`src/rtl/cla6_pkg.sv`:
```
// Shared definitions for the 6-bit carry-lookahead adder self-test.
package cla6_pkg;

  localparam int VEC_W   = 13;
  localparam int RES_W   = 7;
  localparam int OP_W    = 6;
  localparam int NUM_VEC = 8192;

  typedef enum logic [1:0] {
    ST_IDLE = 2'd0,
    ST_RUN  = 2'd1,
    ST_DONE = 2'd2
  } state_t;

  // Golden 7-bit result {cout,sum} for a vector laid out as {cin,a,b}.
  function automatic logic [RES_W-1:0] golden_res(input logic [VEC_W-1:0] vec);
    logic [RES_W-1:0] a_x;
    logic [RES_W-1:0] b_x;
    logic [RES_W-1:0] c_x;
    a_x = {1'b0, vec[11:6]};
    b_x = {1'b0, vec[5:0]};
    c_x = {6'd0, vec[12]};
    return a_x + b_x + c_x;
  endfunction

endpackage

```
`src/rtl/cla6_bist_chk.sv`:
```
// Combinational reference sum and compare against the adder under test.
module cla6_bist_chk
  import cla6_pkg::*;
(
  input  logic [VEC_W-1:0] vec,
  input  logic [OP_W-1:0]  s,
  input  logic             cout,
  output logic [RES_W-1:0] expected,
  output logic             mismatch
);

  // Expected result from the current vector, flagged when the adder disagrees.
  always_comb begin
    expected = golden_res(vec);
    mismatch = (expected != {cout, s});
  end

endmodule

```
`src/rtl/cla6_bist.sv`:
```
// Exhaustive self-test sequencer for an external 6-bit adder.
//
//   state   | meaning
//   --------+--------------------------------------------------------------
//   ST_IDLE | waiting for start; results of an aborted sweep are held
//   ST_RUN  | sweeping {cin,a,b} 0..8191, each vector held WAIT_CYC cycles
//   ST_DONE | sweep complete; done=1, pass valid, held until next start
module cla6_bist
  import cla6_pkg::*;
#(
  parameter int WAIT_CYC = 1
) (
  input  logic              clk,
  input  logic              rst,
  input  logic              start,
  input  logic              abort,
  output logic [OP_W-1:0]   a_o,
  output logic [OP_W-1:0]   b_o,
  output logic              cin_o,
  input  logic [OP_W-1:0]   s_i,
  input  logic              cout_i,
  output logic              busy,
  output logic              done,
  output logic              pass,
  output logic [13:0]       err_cnt,
  output logic [VEC_W-1:0]  fail_vec,
  output logic [RES_W-1:0]  fail_res
);

  localparam logic [3:0]       HOLD_LD  = 4'(WAIT_CYC - 1);
  localparam logic [VEC_W-1:0] VEC_LAST = VEC_W'(NUM_VEC - 1);

  state_t             state_q;
  state_t             state_d;
  logic [VEC_W-1:0]   vec_q;
  logic [3:0]         hold_q;
  logic [13:0]        err_q;
  logic [VEC_W-1:0]   fvec_q;
  logic [RES_W-1:0]   fres_q;
  logic               clr;
  logic               smp;
  logic               adv;
  logic               mismatch;
  logic [RES_W-1:0]   expected;

  cla6_bist_chk u_chk (
    .vec      (vec_q),
    .s        (s_i),
    .cout     (cout_i),
    .expected (expected),
    .mismatch (mismatch)
  );

  // State register.
  always_ff @(posedge clk) begin
    if (rst) state_q <= ST_IDLE;
    else     state_q <= state_d;
  end

  // Next-state and control strobes; sampling happens when the hold timer hits zero.
  always_comb begin
    state_d = state_q;
    busy    = 1'b0;
    done    = 1'b0;
    clr     = 1'b0;
    smp     = 1'b0;
    adv     = 1'b0;
    case (state_q)
      ST_IDLE: begin
        if (start) begin
          state_d = ST_RUN;
          clr     = 1'b1;
        end
      end
      ST_RUN: begin
        busy = 1'b1;
        if (abort) begin
          state_d = ST_IDLE;
        end else if (hold_q == 4'd0) begin
          smp = 1'b1;
          if (vec_q == VEC_LAST) state_d = ST_DONE;
          else                   adv     = 1'b1;
        end
      end
      ST_DONE: begin
        done = 1'b1;
        if (start) begin
          state_d = ST_RUN;
          clr     = 1'b1;
        end
      end
      default: state_d = ST_IDLE;
    endcase
  end

  // Vector register and per-vector hold down-counter.
  always_ff @(posedge clk) begin
    if (rst) begin
      vec_q  <= '0;
      hold_q <= '0;
    end else if (clr) begin
      vec_q  <= '0;
      hold_q <= HOLD_LD;
    end else if (adv) begin
      vec_q  <= vec_q + 1'b1;
      hold_q <= HOLD_LD;
    end else if (busy && hold_q != 4'd0) begin
      hold_q <= hold_q - 1'b1;
    end
  end

  // Error count (saturating) and first-failure capture.
  always_ff @(posedge clk) begin
    if (rst || clr) begin
      err_q  <= '0;
      fvec_q <= '0;
      fres_q <= '0;
    end else if (smp && mismatch) begin
      if (err_q != '1) err_q <= err_q + 1'b1;
      if (err_q == '0) begin
        fvec_q <= vec_q;
        fres_q <= {cout_i, s_i};
      end
    end
  end

  assign cin_o    = vec_q[12];
  assign a_o      = vec_q[11:6];
  assign b_o      = vec_q[5:0];
  assign pass     = done && (err_q == '0);
  assign err_cnt  = err_q;
  assign fail_vec = fvec_q;
  assign fail_res = fres_q;

endmodule

```
`config.mk`:
```
export PLATFORM = asap7
export DESIGN_NAME = cla6_bist
export DESIGN_NICKNAME = d
export VERILOG_FILES = /design/src/rtl/cla6_pkg.sv /design/src/rtl/cla6_bist_chk.sv /design/src/rtl/cla6_bist.sv
export SDC_FILE = /design/constraint.sdc
export NUM_CORES = 1
export LEC_CHECK = 0
export BUFFER_PORTS_ARGS = -buffer_cell BUFx2_ASAP7_75t_R
export CAP_MARGIN = 20
export CORE_ASPECT_RATIO = 0.7
export CORE_MARGIN = 1.5
export CORE_UTILIZATION = 60
export CORNER = BC
export DETAILED_ROUTE_END_ITERATION = 7
export MAX_ROUTING_LAYER = M5
export PLACE_DENSITY_LB_ADDON = 0.1
export SETUP_SLACK_MARGIN = 5.0
export SYNTH_ARGS = -nofsm -noshare
export SYNTH_HDL_FRONTEND = slang
export SYNTH_SLANG_ARGS = --single-unit
```
`constraint.sdc`:
```
# times in ps, capacitances in fF
create_clock -name clk -period 710 [get_ports clk]
set_input_delay 71 -clock clk [delete_from_list [all_inputs] [get_ports clk]]
set_output_delay 71 -clock clk [all_outputs]
set_load 2 [all_outputs]
```
==> metrics.txt, run 1 <==
Net Switching slightly above 0.05 mW; Worst Tran Pin Value around 140 ps; top-count cell post-synth INVx1; sw frac between 20 and 25%; total CTS buffers 5; Ports between 60 and 70; M4 routed WL 68 um; top-area cell type share of the netlist area between 30% and 40%; Initial Utilization ~62%; Crit Path Class register to register; Chip Height between 9 and 10 um; Clk Latency, worst-skew pair roughly 45 ps; Synth Warn # 1; CP endpoint kind register; Synthesized Nets between 300 and 400; pins over their slew limit 0; Final setup viols 0; syn_area_per_cell about 0.13 um2; Crit path max-delay family compound AO/OA/AOI/OAI gates; Lkg Pwr 30.8 nW; Clock Path Buffers 2; Tmin final roughly 360 ps; Post-CTS Resized 0; Port-buffer cells 60; relative slew slack a little under 60%; synthesis-to-layout area growth 13.0%; Final nets approximately 380; largest area contributor in the netlist DFFHQNx1; via count 2970; outcome finished, final reports clean; crit start category register; FF+latch count, synth 53; vias in the first global route 2643; critical path, cell by cell INVx1 -> FAx1 -> INVx1 -> FAx1 -> MAJx2 -> MAJx2 -> XNOR2x2 -> AND5x1 -> AO21x2 -> OA211x2; sequential share of power a little over half; power per cell area 4820 nW/um2; Setup TNS 0 ps; CTS tree done; die area around 130 um2; M3 wire len ~330 um; Antenna Nets Post-Route 0; Max Clk Rate 2780 MHz; Residual DRC 0; Clk pwr share 38.0%; Ant. Diodes 0; internal power around 0.17 mW; total gr overflow 0; Tcrit/Tclk final about 51%; Final Skew 5.78 ps; Avg WL per Cell around 1.8 um; CP max-delay cell AO21x2; crit path buf inv count 2; fraction of layout cells with a size suffix above 1 approximately 42%; Synth Cell Area between 40 and 50 um2; clock sinks 53; DP Wirelength ~590 um; # Post-CTS Setup Buffers 0; CP peak stage delay just over 60 ps; synth top area cells DFFHQNx1 38%, OA211x2 9.9%, INVx1 6.0%; Die Wd between 10 and 15 um; HP Class input port to register; Main synth FF type DFFHQNx1; CTS HTree Levels 2; Worst EP required around 740 ps; Synth Instances 320; Clk pin slew, worst setup/hold paths around 36 ps; maximum vdd drop a little over 0.002 V; Total GRT Usage a little under a tenth; final wirelength 774 um; GP Congestion between 0.5 and 0.6; core area between 60 and 70 um2; unrepaired setup endpoints after global routing false; Max Cap Viol 0; CTS hold repair buffers 0; Logic pwr share about a tenth; initial DRC count 89; most frequent cells after synthesis 56 x INVx1, 53 x DFFHQNx1, 35 x OA211x2, 28 x NAND2x1, 15 x OR3x1; Synth async-reset ratio 0%; M2 Wirelength 328 um; final core utilization between 70% and 80%; sequential area share after synthesis a little under two fifths; pin count of the biggest net entering global routing 47; Rows 25; critical path fanouts, max 40; Arr. time, crit path approximately 400 ps; Synth cell types 39; CTS root buf BUFx2; Final Hold Vio Count 0; First-pass DRT Iterations 2; Via density 7.07; first-pass GRT wire length ~1.2 mm
## cell families after synthesis
family          after synthesis  share of synthesized area, %
buf+inv                      74                          10.3
xor+xnor                     16                          6.28
fa+ha+maj                     7                          2.59
flops                        53                          37.6
compound gates               72                          21.3
simple gates                 98                          22.0
## placed cells by master (no fill, tap or decap), drive strengths merged
cell type   n
AND4        6
OA221       2
NOR2        6
AOI21       4
XOR2        3
NAND2      28
AOI211      1
FA          2
AND5        2
AO21        8
OA211      35
NOR3        1
XNOR2      13
AND2        8
AND3       14
BUF        68
OR2        10
AO31        2
INV        56
OA22        2
OR5         2
OA21        4
OAI21      13
OR4         5
OR3        16
AO221       1
DFFHQN     53
MAJ         5
## state kept, by name (all words and copies together) (netlist names)
signal,cells
vec_q,13
fail_vec,13
fail_res,7
state_q,2
err_cnt,14
hold_q,4
## layout make-up
cell class	instances	area [um2]
Fill cell	380	19.9
Tap cell	50	1.46
Inverter	56	2.45
Timing Repair Buffer	60	4.37
Multi-Input combinational cell	193	21.4
Sequential cell	53	15.5
Clock buffer	8	1.27
## worst paths after layout
| path | start | end | slack, ps | depth (start not counted) |
|---|---|---|---|---|
| worst max-delay path | vec_q[0]$_SDFFE_PP0P_ | fail_vec[1]$_SDFFE_PP0P_ | 350 | 10 |
| worst min-delay path | rst | state_q[0]$_SDFFE_PP0P_ | 32 | 2 |
| worst max register to register | vec_q[0]$_SDFFE_PP0P_ | fail_vec[1]$_SDFFE_PP0P_ | 350 | 10 |
| worst min register to register | hold_q[3]$_SDFFE_PP0P_ | hold_q[3]$_SDFFE_PP0P_ | 43 | 1 |
## stage by stage
stage	worst slack, ps	hold WS [ps]	instances	cell area (um2)	power, mW
after CTS	358	31.5	420	46.4	0.224
after global placement	364	40.8	412	45.2	0.143
after floorplan	395	38.7	320	41.1	0.139
after global routing	339	30.3	420	46.4	0.228
after detailed placement	360	41.0	412	45.2	0.143
final	350	32.3	420	46.4	0.224
## power groups by stage
stage / logic [mW] / registers [mW] / clock network, mW
after floorplan: 0.0186 / 0.121 / 0
after global placement: 0.0220 / 0.121 / 0
after detailed placement: 0.0223 / 0.121 / 0
after CTS: 0.0224 / 0.116 / 0.0855
after global routing: 0.0235 / 0.117 / 0.0883
final: 0.0223 / 0.116 / 0.0851
## per-layer routing
metal / global-route usage (%) / share of wire (%) / vias to the layer above
M5: 3.09 / 6.1 / 0
M6: - / 0 / 0
M7: - / 0 / -
M1: - / - / 1165
M4: 2.12 / 8.8 / 46
M2: 18.0 / 42 / 1574
M3: 12.6 / 43 / 185
No activity file was read; power rests on OpenSTA's default activity.
==> run 2: changes to the inputs <==
Settings changed: ABC_AREA from default to 1, CORE_UTILIZATION 60 to 58.
Clock period 710 ps to 369 ps, I/O delays scaled along.
==> run 2 against run 1 <==
Cell area rose by 19%. Largest power group unchanged. Via count rose by 11%. Largest cell class unchanged. Total power rose by 72%.
==> metrics.txt, run 2 <==
outcome finished, final reports clean; via count roughly 3300; sequential share of power 56.6%; Clock Path Buffers 2; # Post-CTS Setup Buffers 0; first-pass GRT wire length roughly 1.5 mm; DP Wirelength 749 um; Synth Instances around 410; Antenna Nets Post-Route 0; unrepaired setup endpoints after global routing false; max reg flops 14; reg2reg start vec_q[0]$_SDFFE_PP0P_; Compound-Gate Fraction of Synth Area between 10% and 20%; Hold Path Origin start; relative slew slack around three fifths; CTS root buf BUFx4; post-synthesis adder-cell area fraction less than 1%; top-area cell type share of the netlist area approximately 31%; total CTS buffers 5; Residual DRC 0; post-synthesis simple-gate area fraction between 20% and 30%; Clk pwr share between 30 and 40%; First-pass DRT Iterations 4; maximum vdd drop 0.00520 V; Synth async-reset ratio 0%; vias in the first global route between 3000 and 4000; syn_area_per_cell around 0.12 um2; Main synth FF type DFFHQNx1; critical path, cell by cell INVx1 -> FAx1 -> INVx1 -> FAx1 -> XOR2x2 -> AND2x2 -> AND3x1 -> AOI21x1 -> NAND2x2 -> BUFx3 -> NAND2x1 -> AOI21x1; crit path buf inv count 3; pin count of the biggest net entering global routing 21; Synth Warn # 1; critical path fanouts, max 20; Ant. Diodes 0; sw frac about a quarter; Tmin final between 300 and 400 ps; synth top area cells DFFHQNx1 31%, NAND2x1 13%, AOI21x1 12%; Chip Height about 11 um; commonest non-fill, non-tap cell in the layout NAND2x1; die area about 150 um2; Tcrit/Tclk final between 80% and 90%; Setup TNS 0 ps; Final Hold Vio Count 0; worst-case reg-to-reg path depth 12; core area around 83 um2; internal power roughly 0.29 mW; Net Switching roughly 0.1 mW; FF+latch count, synth 53; XOR/XNOR share of the synthesized area 9.18%; Logic pwr share between 10% and 20%; Initial Utilization between 50% and 60%; sequential area share after synthesis a little over 30%; Synth cell types 33; Max Clk Rate 3060 MHz; final wirelength ~910 um; Lkg Pwr ~36 nW; Synth Cell Area approximately 50 um2; Crit Path Class register to register; Port-buffer cells 60; Final Skew about 3.3 ps; synthesis-to-layout area growth 11.5%; Total GRT Usage approximately a tenth; CTS HTree Levels 2; Die Wd 14.0 um; most frequent cells in the layout 73 x NAND2x1, 61 x BUFx2, 59 x INVx1, 53 x DFFHQNx1, 50 x AOI21x1; power per cell area approximately 7000 nW/um2; most frequent cells after synthesis 73 x NAND2x1, 59 x INVx1, 53 x DFFHQNx1, 50 x AOI21x1, 21 x NOR2x1; Final nets about 480; M3 wire len ~380 um; M4 routed WL between 60 and 70 um; pins over their slew limit 0; fraction of layout cells with a size suffix above 1 roughly 31%; Rows 28; CP max-delay cell FAx1; Worst Setup SP vec_q[0]$_SDFFE_PP0P_; Clk pin slew, worst setup/hold paths about 23 ps; final core utilization 66.4%; Hold Crit Depth 3; Ports 61; GP Congestion between 0.5 and 0.6; clock sinks between 50 and 60; Worst EP required around 400 ps; Avg WL per Cell around 1.8 um; total gr overflow 0; M2 Wirelength 428 um; Worst Tran Pin Value ~130 ps; initial DRC count 84; Final setup viols 0; CTS tree done; largest area contributor in the netlist DFFHQNx1; FILL cells between 400 and 500; Max Cap Viol 0; Arr. time, crit path between 300 and 400 ps; Clk Latency, worst-skew pair 45 ps; Via density roughly 6.4; top-count cell post-synth NAND2x1; HP Class input port to register; crit start category register; Crit path max-delay family adder cells; CP peak stage delay approximately 56 ps; stages on the worst setup path 12; main combinational cell family by area after synthesis simple AND/OR/NAND/NOR gates; CP endpoint kind register; Synthesized Nets between 400 and 500
-- run 2: cell types whose count changed after synthesis, sizes merged, moves of 5 or more --
| cell | before | now |
|---|---|---|
| NAND2 | 28 | 80 |
| OR4 | 5 | 0 |
| OR2 | 10 | 1 |
| XOR2 | 3 | 21 |
| AO21 | 8 | 16 |
| AND2 | 8 | 17 |
| MAJ | 5 | 0 |
| OR3 | 16 | 1 |
| AOI21 | 4 | 50 |
| INV | 56 | 67 |
| NOR2 | 6 | 27 |
| OA211 | 35 | 0 |
| XNOR2 | 13 | 7 |
-- run 2: area by class of cell --
type	count	area (um2)	share of cell area, %
inverter	67	3.06	5.54
timing repair buffer	66	4.94	8.94
tap	56	1.63	2.96
clock inverter	2	0.146	0.264
clock buffer	6	0.744	1.35
multi-input combinational	270	29.3	53.0
sequential	53	15.5	28.0
-- run 2: final timing paths --
kind,endpoint,slack (ps)
max reg2reg,fail_res[6]$_SDFFE_PP0P_,43
max,fail_res[6]$_SDFFE_PP0P_,43
min reg2reg,vec_q[12]$_SDFFE_PP0P_,40
min,state_q[0]$_SDFFE_PP0P_,6
-- run 2: metrics by stage --
step | area [um2] | hold slack [ps] | total power, mW | std cells | setup slack (ps)
after floorplan | 49.6 | 31.6 | 0.262 | 407 | 36.4
after global placement | 54.3 | 38.6 | 0.268 | 511 | 47.7
after detailed placement | 54.3 | 40.1 | 0.268 | 511 | 42.0
after CTS | 55.3 | 6.23 | 0.388 | 520 | 43.6
after global routing | 55.3 | 6.53 | 0.395 | 520 | 29.3
final | 55.3 | 6.50 | 0.385 | 520 | 42.6
-- run 2: cells by family (layout without fill, tap and decap cells) --
family,count (synthesis),in the layout
buf+inv,84,141
xor+xnor,28,28
compound gates,86,86
flops,53,53
simple gates,154,154
fa+ha+maj,2,2
-- run 2: worst min-delay path: cells and delay by family --
family / cells / cell delay, ps
and+or+nand+nor: 1 / 9
AOI/OAI and AO/OA: 1 / 8
buffers and inverters: 1 / 11
-- run 2: power by group through the flow --
stage | clock (mW) | sequential, mW | combinational (mW)
after floorplan | 0 | 0.227 | 0.0348
after global placement | 0 | 0.227 | 0.0411
after detailed placement | 0 | 0.227 | 0.0412
after CTS | 0.128 | 0.218 | 0.0416
after global routing | 0.133 | 0.218 | 0.0433
final | 0.126 | 0.218 | 0.0413
-- run 2: layer usage --
metal	global-route usage [%]	vias up	part of all wire [%]
M1	-	1367	-
M2	19.7	1733	47
M3	13.1	162	42
M4	2.36	40	7.6
M5	2.14	0	3.5
M6	-	0	0
M7	-	-	0
-- run 2: repair_timing --
item                                   4_1_cts  5_1_grt
hold buffers                                 1        0
endpoints found under the hold margin        1        0
gates resized for setup                      0        0
